`src/rtl/led_pkg.sv`:
```
// Shared types and helpers for the status LED driver.
package led_pkg;

  typedef enum logic [1:0] {
    LED_DIRECT  = 2'b00,
    LED_STRETCH = 2'b01,
    LED_BLINK   = 2'b10,
    LED_OFF     = 2'b11
  } led_mode_e;

  function automatic int unsigned ms_div(input int unsigned clk_hz);
    return clk_hz / 1000;
  endfunction

endpackage

```
`src/rtl/led_stretch_channel.sv`:
```
// One LED channel: input synchroniser, pulse-stretch counter and mode mux.
module led_stretch_channel
  import led_pkg::*;
#(
  parameter int unsigned STRETCH_MS  = 50,
  parameter int unsigned SYNC_STAGES = 2
) (
  input  logic       i_clk,
  input  logic       i_reset,
  input  logic       i_bit,
  input  logic [1:0] i_mode,
  input  logic       i_ms_tick,
  input  logic       i_blink_phase,
  input  logic       i_lamp_test,
  output logic       o_lit
);

  localparam int unsigned CW = $clog2(STRETCH_MS + 1);

  logic [SYNC_STAGES-1:0] r_sync;
  logic [CW-1:0]          r_cnt;
  logic                   w_s_in;
  led_mode_e              w_mode;

  assign w_s_in = r_sync[SYNC_STAGES-1];
  assign w_mode = led_mode_e'(i_mode);

  always_ff @(posedge i_clk or posedge i_reset) begin
    if (i_reset) begin
      r_sync <= '0;
    end else begin
      r_sync[0] <= i_bit;
      for (int i = 1; i < SYNC_STAGES; i++) begin
        r_sync[i] <= r_sync[i-1];
      end
    end
  end

  // A live input reloads even on a tick; the count saturates at zero.
  always_ff @(posedge i_clk or posedge i_reset) begin
    if (i_reset) begin
      r_cnt <= '0;
    end else if (w_s_in) begin
      r_cnt <= CW'(STRETCH_MS);
    end else if (i_ms_tick && (r_cnt != '0)) begin
      r_cnt <= r_cnt - CW'(1);
    end
  end

  always_comb begin
    o_lit = 1'b0;
    unique case (w_mode)
      LED_DIRECT:  o_lit = w_s_in;
      LED_STRETCH: o_lit = w_s_in | (r_cnt != '0);
      LED_BLINK:   o_lit = w_s_in & i_blink_phase;
      LED_OFF:     o_lit = 1'b0;
    endcase
    if (i_lamp_test) o_lit = 1'b1;
  end

endmodule

```
`src/rtl/led_status_driver.sv`:
```
// Status LED driver: shared ms/blink timebase, per-channel lit logic and
// registered, polarity-corrected pin outputs.
module led_status_driver
  import led_pkg::*;
#(
  parameter int unsigned N_LEDS      = 10,
  parameter int unsigned CLK_HZ      = 50_000_000,
  parameter int unsigned STRETCH_MS  = 50,
  parameter int unsigned BLINK_HZ    = 2,
  parameter int unsigned SYNC_STAGES = 2,
  parameter int unsigned ACTIVE_LOW  = 1
) (
  input  logic                  i_clk,
  input  logic                  i_reset,
  input  logic [N_LEDS-1:0]     i_inputbits,
  input  logic [2*N_LEDS-1:0]   i_mode,
  input  logic                  i_lamp_test,
  output logic [N_LEDS-1:0]     o_outputbits
);

  localparam int unsigned MS_DIV   = ms_div(CLK_HZ);
  localparam int unsigned PW       = (MS_DIV > 1) ? $clog2(MS_DIV) : 1;
  localparam int unsigned BLINK_MS = 500 / BLINK_HZ;
  localparam int unsigned BW       = (BLINK_MS > 1) ? $clog2(BLINK_MS) : 1;
  localparam logic        OFF_LVL  = (ACTIVE_LOW != 0);

  logic [PW-1:0]          r_presc;
  logic [BW-1:0]          r_blink_cnt;
  logic                   r_blink_phase;
  logic [SYNC_STAGES-1:0] r_lamp_sync;
  logic [N_LEDS-1:0]      r_out;
  logic                   w_ms_tick;
  logic                   w_lamp_test;
  logic [N_LEDS-1:0]      w_lit;

  assign w_ms_tick   = (r_presc == PW'(MS_DIV - 1));
  assign w_lamp_test = r_lamp_sync[SYNC_STAGES-1];

  always_ff @(posedge i_clk or posedge i_reset) begin
    if (i_reset) begin
      r_presc <= '0;
    end else if (w_ms_tick) begin
      r_presc <= '0;
    end else begin
      r_presc <= r_presc + PW'(1);
    end
  end

  // Phase starts off, so the first toggle lights blinking channels.
  always_ff @(posedge i_clk or posedge i_reset) begin
    if (i_reset) begin
      r_blink_cnt   <= '0;
      r_blink_phase <= 1'b0;
    end else if (w_ms_tick) begin
      if (r_blink_cnt == BW'(BLINK_MS - 1)) begin
        r_blink_cnt   <= '0;
        r_blink_phase <= ~r_blink_phase;
      end else begin
        r_blink_cnt <= r_blink_cnt + BW'(1);
      end
    end
  end

  always_ff @(posedge i_clk or posedge i_reset) begin
    if (i_reset) begin
      r_lamp_sync <= '0;
    end else begin
      r_lamp_sync[0] <= i_lamp_test;
      for (int i = 1; i < SYNC_STAGES; i++) begin
        r_lamp_sync[i] <= r_lamp_sync[i-1];
      end
    end
  end

  for (genvar k = 0; k < N_LEDS; k++) begin : g_ch
    led_stretch_channel #(
      .STRETCH_MS  (STRETCH_MS),
      .SYNC_STAGES (SYNC_STAGES)
    ) u_ch (
      .i_clk         (i_clk),
      .i_reset       (i_reset),
      .i_bit         (i_inputbits[k]),
      .i_mode        (i_mode[2*k+1:2*k]),
      .i_ms_tick     (w_ms_tick),
      .i_blink_phase (r_blink_phase),
      .i_lamp_test   (w_lamp_test),
      .o_lit         (w_lit[k])
    );
  end

  always_ff @(posedge i_clk or posedge i_reset) begin
    if (i_reset) begin
      r_out <= {N_LEDS{OFF_LVL}};
    end else begin
      r_out <= w_lit ^ {N_LEDS{OFF_LVL}};
    end
  end

  assign o_outputbits = r_out;

endmodule
```
`config.mk`:
```
export PLATFORM = asap7
export DESIGN_NAME = led_status_driver
export DESIGN_NICKNAME = d
export VERILOG_FILES = /design/src/rtl/led_pkg.sv /design/src/rtl/led_stretch_channel.sv /design/src/rtl/led_status_driver.sv
export SDC_FILE = /design/constraint.sdc
export NUM_CORES = 1
export LEC_CHECK = 0
export CORE_UTILIZATION = 60
export CORNER = BC
export DETAILED_ROUTE_END_ITERATION = 16
export DONT_BUFFER_PORTS = 1
export GPL_TIMING_DRIVEN = 0
export HOLD_SLACK_MARGIN = 10.0
export PLACE_DENSITY = 0.75
export SLEW_MARGIN = 30
export SYNTH_ARGS = -nofsm -noshare
export SYNTH_HDL_FRONTEND = slang
export SYNTH_SLANG_ARGS = --single-unit
```
`constraint.sdc`:
```
# times in ps, capacitances in fF
create_clock -name i_clk -period 500 [get_ports i_clk]
set_clock_uncertainty 20 [all_clocks]
set_input_delay 50 -clock i_clk [delete_from_list [all_inputs] [get_ports i_clk]]
set_output_delay 50 -clock i_clk [all_outputs]
set_load 0.5 [all_outputs]
```
## After elaboration in Yosys (flattened, before gate mapping)

Index checks and enable logic that the tools add are counted.

| storage, ports and cells | value |
|---|---|
| output and inout port bits | 10 |
| bits in registers | 117 |
| word-level logic and storage cells | 174 |
| input bits | 33 |

| cells by class | value |
|---|---|
| multiplexer cells | 42 |
| equal/unequal tests | 32 |
| reduce and logical (&&, ||, !) cells | 41 |
| bitwise operators | 22 |
| add/sub/neg operators | 12 |

Operators with widths:

| cell | count |
|---|---|
| $mux 6 | 20 |
| $reduce_bool 6->1 | 10 |
| $sub 6x1->6 const B | 10 |
| $eq 2x2->1 const B | 20 |
| $pmux 1 s4 | 10 |
| $eq 2x1->1 const B | 10 |
| $logic_not 2->1 | 10 |
| $reduce_bool 2->1 | 10 |
| $add 16x1->16 const B | 1 |
| $eq 16x16->1 const B | 1 |
| $mux 16 | 1 |
| $and 1x1->1 | 10 |
| $logic_and 1x1->1 | 10 |
| $mux 1 | 10 |
| $not 10->10 | 1 |
| $or 1x1->1 | 10 |
| $add 8x1->8 const B | 1 |
| $eq 8x8->1 const B | 1 |
| $mux 8 | 1 |
| $reduce_and 2->1 | 1 |
| $not 1->1 | 1 |

## Logic depth before layout (Yosys ltp)

Gate-level depths: netlist of run 1.

| depth | value |
|---|---|
| word-level depth | 5 |
| depth in mapped cells | 7 |
| depth with buffers taken out | 5 |

## Hierarchy

Synthesis of run 1 repeated with hierarchy kept, for this count alone.

| unflattened totals | value |
|---|---|
| cell total of the unflattened synthesis | 571 |
| area, all modules | 86.212 um^2 |

By module, submodules not included:

| module | seq. area each (um^2) | area an instance (um^2) | cells each | instances |
|---|---|---|---|---|
| led_stretch_channel | 3.033 | 6.269 | 43 | 10 |
| led_status_driver | 14.026 | 23.518 | 141 | 1 |

## Worst setup path before layout of run 1

Ideal clock, no wire load.

| timing path | value |
|---|---|
| path type | reg-to-reg |
| start | reg r_presc[0] |
| end | reg g_ch[1].u_ch.r_cnt[3] |
| path buffers | 1 |
| cell stages (with the launch flop) | 7 |
| library setup time | 14.6 ps |
| setup slack | 265.3 ps |
| data arrival time | 200.1 ps |
| path through | DFFASRHQNx1 > NOR3x2 > AND5x2 > BUFx6f > AND4x2 > AND4x1 > AO21x2 |

| on the way | value |
|---|---|
| cells in the longest elaborated chain, start to end | 3 |

Ends and longest elaborated chain:

| what | RTL line | RTL |
|---|---|---|
| start, declared | led_status_driver.sv:27 | `logic [PW-1:0] r_presc;` |
| start signal, assigned | led_status_driver.sv:45 | `r_presc <= r_presc + PW'(1);` |
| $eq 16x16->1 | led_status_driver.sv:36 | `assign w_ms_tick = (r_presc == PW'(MS_DIV - 1));` |
| $logic_and 1x1->1 | led_stretch_channel.sv:45 | `end else if (i_ms_tick && (r_cnt != '0)) begin` |
| $reduce_bool 2->1 (no source line) | n/a |  |
| end signal, assigned | led_stretch_channel.sv:44 | `r_cnt <= CW'(STRETCH_MS);` |
| end signal, assigned | led_stretch_channel.sv:46 | `r_cnt <= r_cnt - CW'(1);` |
| end, declared | led_stretch_channel.sv:21 | `logic [CW-1:0] r_cnt;` |

Every way passes these cells.
A chain may end at the register's enable or synchronous reset.

## Worst setup path after layout of run 1

| timing path | value |
|---|---|
| start | reg r_presc[0] |
| end | reg g_ch[8].u_ch.r_cnt[4] |

| on the way | value |
|---|---|
| cells in the longest elaborated chain, start to end | 3 |

Ends and longest elaborated chain:

| what | RTL line |
|---|---|
| $eq 16x16->1 | led_status_driver.sv:36 |
| $logic_and 1x1->1 | led_stretch_channel.sv:45 |
| $reduce_bool 2->1 (no source line) | n/a |
| end signal, assigned | led_stretch_channel.sv:44 |
| end signal, assigned | led_stretch_channel.sv:46 |
| end, declared | led_stretch_channel.sv:21 |

Every way passes these cells.

==> results of run 1 <==
==> synth_stat cells, drive strengths merged <==
| library cell | instances | share of area [%] |
|---|---|---|
| NAND2 | 21 | 2.2 |
| AND2 | 23 | 2.4 |
| AOI21 | 23 | 3.2 |
| INV | 71 | 3.7 |
| AND3 | 30 | 3.3 |
| OAI21 | 14 | 2.0 |
| DFFASRHQN | 117 | 53 |
| OA21 | 31 | 3.8 |
| AND4 | 32 | 4.0 |
| XOR2 | 16 | 3.3 |
| AOI211 | 1 | 0.21 |
| OR4 | 8 | 1.0 |
| AND5 | 21 | 3.2 |
| OR2 | 3 | 0.32 |
| AO21 | 9 | 0.98 |
| NOR3 | 1 | 0.35 |
| TIEHI | 1 | 0.053 |
| OR5 | 1 | 0.14 |
| OA211 | 10 | 1.4 |
| BUF | 19 | 2.0 |
| XNOR2 | 12 | 2.4 |
| NOR2 | 15 | 1.6 |
| OR3 | 29 | 3.2 |
| NAND3 | 9 | 1.7 |
==> sequential cells by signal, indices dropped and copies added (netlist names) <==
signal / count
r_blink_phase: 1
r_presc: 16
g_ch.u_ch.r_cnt: 60
g_ch.u_ch.r_sync: 20
o_outputbits: 10
r_lamp_sync: 2
r_blink_cnt: 8
==> repair_timing <==
action / 4_1_cts / 5_1_grt
hold buffers: 101 / 0
resized for setup: 0 / 0
hold endpoints to repair: 60 / 0
==> layer usage <==
layer	global-route usage, %	vias up	share of wire, %
M2	21.5	3189	34
M5	3.57	0	3.2
M4	3.15	52	8.0
M1	-	2123	-
M6	0	0	0
M3	22.8	291	55
M7	0	-	0
==> area by class of cell <==
type                       instances  area, µm²
tie                              117       5.12
inverter                          71       3.13
fill                             640       32.3
clock buffer                      22       4.42
tap                               86       2.51
buffer                            19       1.69
timing repair buffer             103       8.00
sequential                       117       44.4
multi-input combinational        309       33.8
clock inverter                    10      0.816
==> worst max path at each step <==
| stage | to | start | slack [ps] | depth (start not counted) |
|---|---|---|---|---|
| after CTS | g_ch[7].u_ch.r_cnt[4]$_DFFE_PP0P_ | r_presc[0]$_DFF_PP0_ | 242 | 6 |
| after global placement | o_outputbits[1]$_DFF_PP1_ | i_reset | 41 | 1 |
| final | g_ch[8].u_ch.r_cnt[4]$_DFFE_PP0P_ | r_presc[0]$_DFF_PP0_ | 239 | 6 |
| after detailed placement | g_ch[4].u_ch.r_cnt[4]$_DFFE_PP0P_ | r_presc[0]$_DFF_PP0_ | 246 | 6 |
| after global routing | g_ch[4].u_ch.r_cnt[4]$_DFFE_PP0P_ | r_presc[0]$_DFF_PP0_ | 236 | 6 |
| after floorplan | o_outputbits[0]$_DFF_PP1_ | i_reset | 115 | 1 |
==> worst reg2reg max path: stages (launching register included) <==
cell and delay, ps:
DFFASRHQNx1 60, NOR3x2 22, AND5x2 47, AND3x4 32
BUFx3 25, AND4x1 25, OR3x2 13
==> where the power goes <==
group | internal [W] | switching (W)
Combinational | 0.0000218 | 0.0000268
Sequential | 0.000250 | 0.00000371
Clock | 0.000257 | 0.000156
==> logic make-up after synthesis <==
| family | Yosys count | share of synthesized area (%) |
|---|---|---|
| xor gates and xnor gates | 28 | 5.62 |
| and+or+nand+nor | 193 | 23.4 |
| AOI/OAI and AO/OA | 88 | 11.6 |
| other | 1 | 0.0527 |
| DFF | 117 | 53.5 |
| buffers and inverters | 90 | 5.78 |
==> layout by cell type, fill, tap and decap left out, drive strengths merged <==
cell and n:
NAND2 21, OR4 8, OR2 3, INV 81
XOR2 16, OAI21 14, AOI21 23, AO21 9
NAND3 9, AND5 21, XNOR2 12, NOR2 15
OR3 29, OA211 10, DFFASRHQN 117, OA21 31
BUF 144, OR5 1, AND3 30, AND4 32
NOR3 1, TIEHI 117, AND2 23, AOI211 1
==> per-stage QoR <==
stage,cell area [µm²],util [%],instances,hold slack (ps),worst slack [ps]
after global routing,104,76.3,854,10.9,236
after detailed placement,91.2,67.0,721,11.1,246
after floorplan,88.0,-,633,10.8,115
after global placement,90.5,66.5,719,10.9,40.8
final,104,76.3,854,10.2,239
after CTS,104,76.3,854,10.6,242
==> PnR_summary.wiki, run 1 <==
{| class="wikitable"
! Metric !! Value
|-
| Initial core utilization || 61.0%
|-
| Max stage delay on crit path || 60 ps
|-
| Vias per inst || 6.62
|-
| Number of clock sinks || 117
|-
| Worst flop-to-flop path startpoint || r_presc[0]$_DFF_PP0_
|-
| Ratio of total power to cell area || 6900 mW/mm²
|-
| Average wire per cell in the routed design || 1.81 µm
|-
| Final critical path time including I/O delays and setup || 261 ps
|-
| Critical-path cell list || NOR3x2, AND5x2, AND3x4, BUFx3, AND4x1, OR3x2
|-
| Total standard cell area after synthesis || 82.9 µm²
|-
| Max Clock Freq || 3830 MHz
|-
| Number of setup violations in the final report || 0
|-
| I/O pin cnt || 43
|-
| Insertion delay to the later sink of the worst-skew pair || 62 ps
|-
| Count of cells along the worst register-to-register path || 6
|-
| Number of nets at the end of the flow || 788
|-
| Number of buffers added for setup after CTS || 0
|-
| 1st-pass router iterations || 4
|-
| Number of rows created at floorplan || 43
|-
| First-pass GRT wire length || 2550 µm
|-
| Y dimension of the die || 13.8 µm
|-
| Crit Path Class || flop to flop
|-
| Worst endpoint data arrival time || 287 ps
|-
| Total half-perimeter wirelength after legalization and detailed placement || 999 µm
|-
| Clock transition at the registers of the reported paths || 11 ps
|-
| Worst Setup End Kind || flop
|-
| Req. time, crit path || 526 ps
|-
| Headroom to the max-slew limit || 57.2%
|-
| Overall global routing resource usage || 10.4%
|-
| Top Family by Delay on Critical Path || simple AND/OR/NAND/NOR gates
|-
| Growth of design area from synthesis to finish || 25.1%
|-
| CTS H-Tree Depth || 4
|-
| Post-synthesis cell type count || 36
|-
| Count of antenna diodes in the layout || 0
|-
| Pwr Total || 0.000716 W
|-
| Core Footprint || 136 µm²
|-
| Max_cap viols || 0
|-
| 1st-iter DRT viols || 163
|-
| Pin count of the biggest net entering global routing || 44
|-
| Layout cell share with drive strength beyond 1 || 33.3%
|-
| Endpoints failing hold || 0
|-
| M2 wire length || 518 µm
|-
| Setup TNS || 0 ps
|-
| Clock tree from TritonCTS || built
|-
| TritonCTS buffer count || 17
|-
| End of the worst register-to-register path || g_ch[8].u_ch.r_cnt[4]$_DFFE_PP0P_
|-
| Gate count after technology mapping || 517
|-
| Vias || 5,655
|-
| Count of buffers inserted at the top-level ports || 0
|-
| Standard cell with the maximum stage delay on the critical path || DFFASRHQNx1
|-
| Average cell area after synthesis || 0.160 µm²
|-
| Overall die area || 189 µm²
|-
| Total wire length || 1540 µm
|-
| Outcome || finished clean
|-
| Number of synthesized register bits || 117
|-
| GPL Wtd Cong || 0.569
|-
| Total M3 wirelength after detailed routing || 851 µm
|-
| Via count of the first global-routing pass || 5,517
|-
| Critical-path maximum fanout || 10
|-
| Worst vdd ir || 4420 µV
|-
| YS warnings || 1
|-
| Final worst-path cycle share || 52.2%
|-
| Max-slew violations || 0
|-
| Unrepaired setup endpoints after global routing || no
|-
| Slew of the pin with the lowest slew margin || 137 ps
|-
| Hold crit path type || input port to asynchronous set/reset pin
|-
| Fraction of the yosys area taken by sequential cells || 53.5%
|-
| WP buf/inv || 1
|-
| DRC errors left || 0
|-
| Post-detailed-route count of antenna-violating nets || 0
|-
| M4 wirelength from detailed routing || 124 µm
|-
| GR Overflow Total || 0
|-
| Startpoint type of the worst setup path || flop
|-
| Leakage power || 51.2 nW
|-
| Maximum clock insertion buffer count || 2
|-
| Register-to-register path setup slack || 239 ps
|-
| Clock tree root driver cell || BUFx4
|-
| Width of the die || 13.8 µm
|}
(Power assumes the default switching activity.)
==> run 2: changes to the inputs <==
--- a/config.mk
+++ b/config.mk
@@ -5,7 +5,7 @@
 export SDC_FILE = /design/constraint.sdc
 export NUM_CORES = 1
 export LEC_CHECK = 0
-export CORE_UTILIZATION = 60
+export CORE_UTILIZATION = 57
 export CORNER = BC
 export DETAILED_ROUTE_END_ITERATION = 16
 export DONT_BUFFER_PORTS = 1
==> constraint.sdc (replaced) <==
# times in ps, capacitances in fF
create_clock -name i_clk -period 230 [get_ports i_clk]
set_clock_uncertainty 20 [all_clocks]
set_input_delay 23 -clock i_clk [delete_from_list [all_inputs] [get_ports i_clk]]
set_output_delay 23 -clock i_clk [all_outputs]
set_load 0.5 [all_outputs]
==> PnR_summary.wiki, run 2 (synthesis results as in run 1) <==
{| class="wikitable"
! Metric !! Value
|-
| Overall die area || 198 µm² (+4.5%)
|-
| Crit Path Class || flop to flop
|-
| Startpoint type of the worst setup path || flop
|-
| Commonest cells after routing, fill and taps aside || BUFx2, DFFASRHQNx1, TIEHIx1
|-
| Endpoints failing hold || 0 (unchanged)
|-
| Vias per inst || 6.52 (-1.5%)
|-
| Via count of the first global-routing pass || 5,884 (+6.7%)
|-
| Max-slew violations || 0 (unchanged)
|-
| Critical-path maximum fanout || 9 (-1)
|-
| Average wire per cell in the routed design || 1.83 µm (+1.1%)
|-
| Layout cell share with drive strength beyond 1 || 41.7% (+8.3 points)
|-
| Insertion delay to the later sink of the worst-skew pair || 62 ps (about the same)
|-
| Vias || 6,175 (+9.2%)
|-
| Leakage power || 60.2 nW (+17%)
|-
| Overall global routing resource usage || 10.9% (+0.51 points)
|-
| Clock transition at the registers of the reported paths || 12 ps (about the same)
|-
| Worst vdd ir || 7200 µV (+63%)
|-
| Most common library cell in the layout ignoring fill and taps || BUFx2
|-
| Slew of the pin with the lowest slew margin || 125 ps (-12.2 ps)
|-
| Biggest register || g_ch.u_ch.r_cnt
|-
| Pin count of the biggest net entering global routing || 47 (+6.8%)
|-
| Placement Setup Slack || -19.7 ps (-266 ps)
|-
| Initial core utilization || 58.2% (-2.7 points)
|-
| Setup TNS || 0 ps (unchanged)
|-
| I/O pin cnt || 43 (unchanged)
|-
| GPL Wtd Cong || 0.531 (-6.6%)
|-
| Smallest setup slack after layout || 0.457 ps (-238 ps)
|-
| Max Clock Freq || 4360 MHz (+14%)
|-
| Area of combinational cells with multiple inputs || 34.7 µm² (+2.8%)
|-
| Total half-perimeter wirelength after legalization and detailed placement || 1040 µm (+4.2%)
|-
| Max_cap viols || 0 (unchanged)
|-
| Count of antenna diodes in the layout || 0 (unchanged)
|-
| Unrepaired setup endpoints after global routing || yes
|-
| Clock tree from TritonCTS || built
|-
| Number of nets at the end of the flow || 880 (+12%)
|-
| Number of rows created at floorplan || 44 (+2.3%)
|-
| Largest registers in the final layout || g_ch.u_ch.r_cnt x60, g_ch.u_ch.r_sync x20, r_presc x16
|-
| Number of clock sinks || 117 (unchanged)
|-
| Final worst-path cycle share || 99.8% (+48 points)
|-
| Grt M4 use || 3.40% (+0.25 points)
|-
| Busiest layer in global routing || M3
|-
| Headroom to the max-slew limit || 61.0% (+3.8 points)
|-
| Width of the die || 14.1 µm (+2.2%)
|-
| Clock tree root driver cell || BUFx4
|-
| GR Overflow Total || 0 (unchanged)
|-
| Req. time, crit path || 257 ps (-269 ps)
|-
| Growth of design area from synthesis to finish || 36.1%
|-
| Flip-flop count of the largest register after layout || 60 (unchanged)
|-
| Fraction of M3 tracks used by global routing || 25.3% (+2.5 points)
|-
| Y dimension of the die || 14.1 µm (+2.2%)
|-
| CTS H-Tree Depth || 4 (unchanged)
|-
| Worst Setup End Kind || flop
|-
| Post-detailed-route count of antenna-violating nets || 0 (unchanged)
|-
| M2 usage || 21.9% (+0.42 points)
|-
| Final critical path time including I/O delays and setup || 230 ps (-31.6 ps)
|-
| 1st-pass router iterations || 4 (unchanged)
|-
| Worst endpoint data arrival time || 256 ps (-31 ps)
|-
| First-pass GRT wire length || 2750 µm (+7.6%)
|-
| Count of buffers inserted at the top-level ports || 0 (unchanged)
|-
| Ratio of total power to cell area || 14,600 mW/mm² (+110%)
|-
| Hold crit path type || flop to flop
|-
| Sequential cell area in the final layout || 44.4 µm² (unchanged)
|-
| Outcome || finished clean
|-
| Number of setup violations in the final report || 0 (unchanged)
|-
| DRC errors left || 0 (unchanged)
|-
| Maximum clock insertion buffer count || 2 (unchanged)
|-
| Total of fill cells in the finished design || 632 (-1.3%)
|-
| Core Footprint || 142 µm² (+4.7%)
|-
| 1st-iter DRT viols || 161 (-1.2%)
|-
| Total wire length || 1730 µm (+12%)
|-
| Pwr Total || 0.00164 W (+130%)
|-
| TritonCTS buffer count || 17 (unchanged)
|}
## run 2: cell count changes in the layout (fill, tap and decap cells not counted), moves of 2 or more
cell,change
INVx1,-2
AND4x1,-3
BUFx12,+3
BUFx3,+25
BUFx2,+58
AND4x2,+3
BUFx6f,+8
AND5x2,+5
INVx4,-3
INVx2,+2
BUFx4f,+2
AND5x1,-5
## run 2: area by class of cell
class | count | area share, %
Sequential cell | 117 | 39.3
Multi-Input combinational cell | 309 | 30.7
Timing Repair Buffer | 195 | 13.6
Clock buffer | 26 | 4.60
Tie cell | 117 | 4.53
Inverter | 71 | 2.82
Tap cell | 88 | 2.27
Buffer | 19 | 1.86
Clock inverter | 5 | 0.323
## run 2: worst paths after layout
kind	slack [ps]	start	cells after the start	endpoint
worst max-delay path	0.5	r_presc[1]$_DFF_PP0_	6	g_ch[7].u_ch.r_cnt[2]$_DFFE_PP0P_
worst min-delay path	11	r_lamp_sync[0]$_DFF_PP0_	1	r_lamp_sync[1]$_DFF_PP0_
worst max register to register	0.5	r_presc[1]$_DFF_PP0_	6	g_ch[7].u_ch.r_cnt[2]$_DFFE_PP0P_
worst min register to register	11	r_lamp_sync[0]$_DFF_PP0_	1	r_lamp_sync[1]$_DFF_PP0_
max in group asynchronous	61	i_reset	7	o_outputbits[9]$_DFF_PP1_
min in group asynchronous	17	i_reset	6	g_ch[1].u_ch.r_sync[0]$_DFF_PP0_
## run 2: routing by layer
layer | wire length, µm | vias up | share of wire [%]
M1 | - | 2305 | -
M7 | 0 | - | 0
M2 | 575 | 3484 | 33
M6 | 0 | 0 | 0
M4 | 150 | 42 | 8.7
M3 | 967 | 344 | 56
M5 | 38 | 0 | 2.2
## run 2: stage by stage
step	hold slack [ps]	utilization, %	cells	cell area [µm²]
final	10.7	79.3	947	113
after floorplan	-6.97	-	633	88.0
after CTS	8.36	77.0	924	110
after global placement	-6.93	63.6	721	90.6
after detailed placement	-6.93	64.1	723	91.3
after global routing	10.8	79.3	947	113
## run 2: timing repair
action / CTS / global route
endpoints found under the hold margin: 139 / 5
hold buffers: 156 / 5
setup buffers: 14 / 17
setup endpoints to repair: 59 / 28
gates cloned: 0 / 1
gates resized for setup: 7 / 19
pin swaps: 1 / 8
## run 2: critical path, cell delays in order (launching register included)
cell and delay (ps):
DFFASRHQNx1 54, NOR3x2 15, AND5x2 35, BUFx6f 20, AND4x2 32, AND3x1 20
OA21x2 16
## run 2: report_power, final
group	switching (W)	internal, W
Sequential	0.00000857	0.000543
Combinational	0.0000654	0.0000661
Clock	0.000322	0.000639
==> run 3: changes to the inputs <==
--- a/config.mk
+++ b/config.mk
@@ -5,7 +5,7 @@
 export SDC_FILE = /design/constraint.sdc
 export NUM_CORES = 1
 export LEC_CHECK = 0
-export CORE_UTILIZATION = 57
+export CORE_UTILIZATION = 60
 export CORNER = BC
 export DETAILED_ROUTE_END_ITERATION = 16
 export DONT_BUFFER_PORTS = 1
@@ -15,4 +15,6 @@
 export SLEW_MARGIN = 30
 export SYNTH_ARGS = -nofsm -noshare
 export SYNTH_HDL_FRONTEND = slang
+export SYNTH_HIERARCHICAL = 1
+export SYNTH_MINIMUM_KEEP_SIZE = 0
 export SYNTH_SLANG_ARGS = --single-unit
==> constraint.sdc (replaced) <==
# times in ps, capacitances in fF
create_clock -name i_clk -period 235 [get_ports i_clk]
set_clock_uncertainty 20 [all_clocks]
set_input_delay 23.5 -clock i_clk [delete_from_list [all_inputs] [get_ports i_clk]]
set_output_delay 23.5 -clock i_clk [all_outputs]
set_load 0.5 [all_outputs]
==> PnR_summary.wiki, run 3 <==
{| class="wikitable"
! Metric !! Value
|-
| Average cell area after synthesis || 0.151 µm² (-5.9%)
|-
| 1st-iter DRT viols || 178 (+11%)
|-
| Biggest register || g_ch.u_ch/r_cnt
|-
| Total wire length || 1640 µm (-5.0%)
|-
| Clock tree root driver cell || BUFx4
|-
| Maximum clock insertion buffer count || 2 (unchanged)
|-
| Hold crit path type || flop to flop
|-
| Post-synthesis cell type with the largest combined area || DFFASRHQNx1
|-
| Dominant cells by area after synthesis || DFFASRHQNx1, AND3x1, AO21x1
|-
| Req. time, crit path || 261 ps (+4 ps)
|-
| Average wire per cell in the routed design || 1.65 µm (-10%)
|-
| Vias || 6,441 (+4.3%)
|-
| Cell internal power dissipation || 0.00125 W (+0.43%)
|-
| Via count of the first global-routing pass || 6,269 (+6.5%)
|-
| Number of clock sinks || 117 (unchanged)
|-
| Slew of the pin with the lowest slew margin || 138 ps (+13.2 ps)
|-
| Worst endpoint data arrival time || 295 ps (+38 ps)
|-
| Pwr Total || 0.00165 W (about the same)
|-
| Number of rows created at floorplan || 44 (unchanged)
|-
| Worst vdd ir || 5070 µV (-30%)
|-
| Worst Setup End Kind || flop
|-
| Max-slew violations || 0 (unchanged)
|-
| Primary FF master, synth || DFFASRHQNx1
|-
| Number of synthesized register bits || 117 (unchanged)
|-
| GR Overflow Total || 0 (unchanged)
|-
| Violated checks || negative setup slack
|-
| Final worst-path cycle share || 114% (+14 points)
|-
| DRC errors left || 0 (unchanged)
|-
| Share of total power in the clock network || 59.3% (+0.9 points)
|-
| Growth of design area from synthesis to finish || 35.9%
|-
| Final critical path time including I/O delays and setup || 268 ps (+38.9 ps)
|-
| Cell area after placement || 93.6 µm² (+2.6%)
|-
| Insertion delay to the later sink of the worst-skew pair || 62 ps (about the same)
|-
| Core Footprint || 142 µm² (-0.45%)
|-
| Initial core utilization || 60.8% (+2.6 points)
|-
| Post-detailed-route count of antenna-violating nets || 0 (unchanged)
|-
| Utilization after layout || 82.7% (+3.4 points)
|-
| Pin count of the biggest net entering global routing || 38 (-19%)
|-
| Reg power frac || 32.9% (-0.7 points)
|-
| GPL Wtd Cong || 0.528 (-0.70%)
|-
| Critical-path maximum fanout || 8 (-1)
|-
| Layout cell share with drive strength beyond 1 || 38.7% (-2.9 points)
|-
| Leakage power || 65.5 nW (+8.8%)
|-
| Count of buffers inserted at the top-level ports || 0 (unchanged)
|-
| Placement Setup Slack || -50.6 ps (-30.9 ps)
|-
| Clock tree from TritonCTS || built
|-
| Switching Share || 23.8% (-0.27 points)
|-
| Total of fill cells in the finished design || 569 (-10%)
|-
| Post-synthesis cell type count || 28 (-22%)
|-
| TritonCTS buffer count || 17 (unchanged)
|-
| Startpoint type of the worst setup path || flop
|-
| Total standard cell area after synthesis || 86.2 µm² (+3.9%)
|-
| Sw Pwr || 0.000392 W (-1.1%)
|-
| Area share of the largest cell type after synthesis || 51.4% (-2.0 points)
|-
| Most common library cell in the layout ignoring fill and taps || BUFx2
|-
| Fraction of the yosys area taken by sequential cells || 51.4% (-2.0 points)
|-
| 1st-pass router iterations || 4 (unchanged)
|-
| Headroom to the max-slew limit || 56.8% (-4.1 points)
|-
| Width of the die || 14.0 µm (-0.55%)
|-
| Endpoints failing hold || 0 (unchanged)
|-
| Count of antenna diodes in the layout || 0 (unchanged)
|-
| Largest registers in the final layout || g_ch.u_ch/r_cnt x60, g_ch.u_ch/r_sync x20, r_presc x16
|-
| Outcome || finished with violations
|-
| First-pass GRT wire length || 2760 µm (+0.29%)
|-
| Overall die area || 196 µm² (-1.1%)
|-
| Commonest cells after routing, fill and taps aside || BUFx2, DFFASRHQNx1, TIEHIx1
|-
| Number of nets at the end of the flow || 931 (+5.8%)
|-
| Overall global routing resource usage || 10.9% (-0.073 points)
|-
| CTS H-Tree Depth || 4 (unchanged)
|-
| Max Clock Freq || 3730 MHz (-14%)
|-
| Unrepaired setup endpoints after global routing || yes
|-
| Total half-perimeter wirelength after legalization and detailed placement || 975 µm (-6.4%)
|-
| I/O pin cnt || 43 (unchanged)
|-
| Setup TNS || -1107 ps (-1107 ps)
|-
| Crit Path Class || flop to flop
|-
| YS warnings || 42 (+41)
|-
| Vias per inst || 6.45 (-1.1%)
|-
| Area of all placed cells without fillers || 117 µm² (+3.8%)
|-
| Gate count after technology mapping || 571 (+10%)
|-
| Clock transition at the registers of the reported paths || 11 ps (about the same)
|-
| Ratio of total power to cell area || 14,000 mW/mm² (-3.6%)
|-
| Number of setup violations in the final report || 61 (+61)
|-
| Max_cap viols || 0 (unchanged)
|-
| Flip-flop count of the largest register after layout || 60 (unchanged)
|-
| Most frequent cell after synthesis || DFFASRHQNx1
|-
| Fraction of power consumed by combinational cells || 7.8% (-0.2 points)
|-
| Cell types with the highest counts after synthesis || DFFASRHQNx1, INVx1, AND3x1
|-
| Y dimension of the die || 14.0 µm (-0.55%)
|-
| Ys async rst share || 100% (unchanged)
|-
| Smallest setup slack after layout || -33.4 ps (-33.9 ps)
|}
## run 3: cell count changes after synthesis, moves of 11 or more
cell / previous run / this run
AND3x1: 29 / 56
AOI21x1: 23 / 12
OR3x1: 22 / 7
INVx1: 71 / 100
AND4x1: 27 / 0
NAND2x1: 21 / 44
AND5x1: 20 / 0
AO21x1: 7 / 51
## run 3: area by class of cell
type                    instances  area (µm²)  area share [%]
well taps                      88        2.57            2.19
repair buffers                202        16.6            14.1
plain buffers                  13        2.54            2.16
clock inverters                 4       0.292           0.249
inverters                     100        4.39            3.75
clock buffers                  28        5.54            4.73
multi-input cells             330        35.8            30.6
flip-flops and latches        117        44.4            37.9
tie cells                     117        5.12            4.37
## run 3: critical path, cell delays in order (launching register included)
cell and delay (ps):
DFFASRHQNx1 43, INVx1 11, OR4x2 33, OR5x1 37
NOR2x2 14, BUFx6f 19, BUFx6f 16, AND5x2 26
AND3x1 19, OR3x2 12
## run 3: cell families (layout without fill, tap and decap cells)
| logic type | after synthesis | count (layout) | share of synthesized area [%] |
|---|---|---|---|
| compound gates | 117 | 117 | 14.1 |
| xor+xnor | 10 | 10 | 1.86 |
| buf+inv | 113 | 347 | 7.19 |
| flops | 117 | 117 | 51.4 |
| other cells | 11 | 117 | 0.558 |
| simple gates | 203 | 203 | 24.9 |
## run 3: path summary, 6_finish.rpt
kind / slack, ps / from / to / depth (start not counted)
min in group asynchronous: 22 / i_reset / g_ch[7].u_ch/r_cnt[4]$_DFFE_PP0P_ / 6
max: -33 / r_presc[10]$_DFF_PP0_ / g_ch[7].u_ch/r_cnt[4]$_DFFE_PP0P_ / 9
max in group asynchronous: 83 / i_reset / o_outputbits[7]$_DFF_PP1_ / 6
min: 10 / g_ch[5].u_ch/r_sync[0]$_DFF_PP0_ / g_ch[5].u_ch/r_sync[1]$_DFF_PP0_ / 1
max reg2reg: -33 / r_presc[10]$_DFF_PP0_ / g_ch[7].u_ch/r_cnt[4]$_DFFE_PP0P_ / 9
min reg2reg: 10 / g_ch[5].u_ch/r_sync[0]$_DFF_PP0_ / g_ch[5].u_ch/r_sync[1]$_DFF_PP0_ / 1
## run 3: per-layer routing
metal	routed length (µm)	global-route usage (%)	up-vias
M1	-	-	2453
M2	549	22.5	3574
M3	913	24.4	367
M4	140	2.82	45
M5	39	3.13	2
M6	1	0	0
M7	0	0	-
## run 3: per-stage QoR
| stage | hold slack [ps] | std cells |
|---|---|---|
| floorplan | -6.47 | 677 |
| global placement | -6.43 | 765 |
| detailed placement | -6.43 | 765 |
| CTS | 9.60 | 994 |
| global route | 10.3 | 999 |
| finish | 9.73 | 999 |
## run 3: power by group through the flow
| stage | clock (W) | sequential, W | combinational [W] |
|---|---|---|---|
| 6_report | 0.000976 | 0.000542 | 0.000128 |
| 5_1_grt | 0.00101 | 0.000542 | 0.000135 |
| 4_1_cts | 0.000981 | 0.000542 | 0.000124 |
| 3_5_place_dp | 0 | 0.000552 | 0.0000589 |
| 3_3_place_gp | 0 | 0.000553 | 0.0000584 |
| 2_1_floorplan | 0 | 0.000551 | 0.0000529 |
## run 3: what timing repair did
action | CTS | global route
setup buffers | 31 | 3
setup endpoints to repair | 71 | 66
hold endpoints to repair | 140 | 2
resized for setup | 19 | 8
hold buffers | 166 | 2
pin swaps | 12 | 5
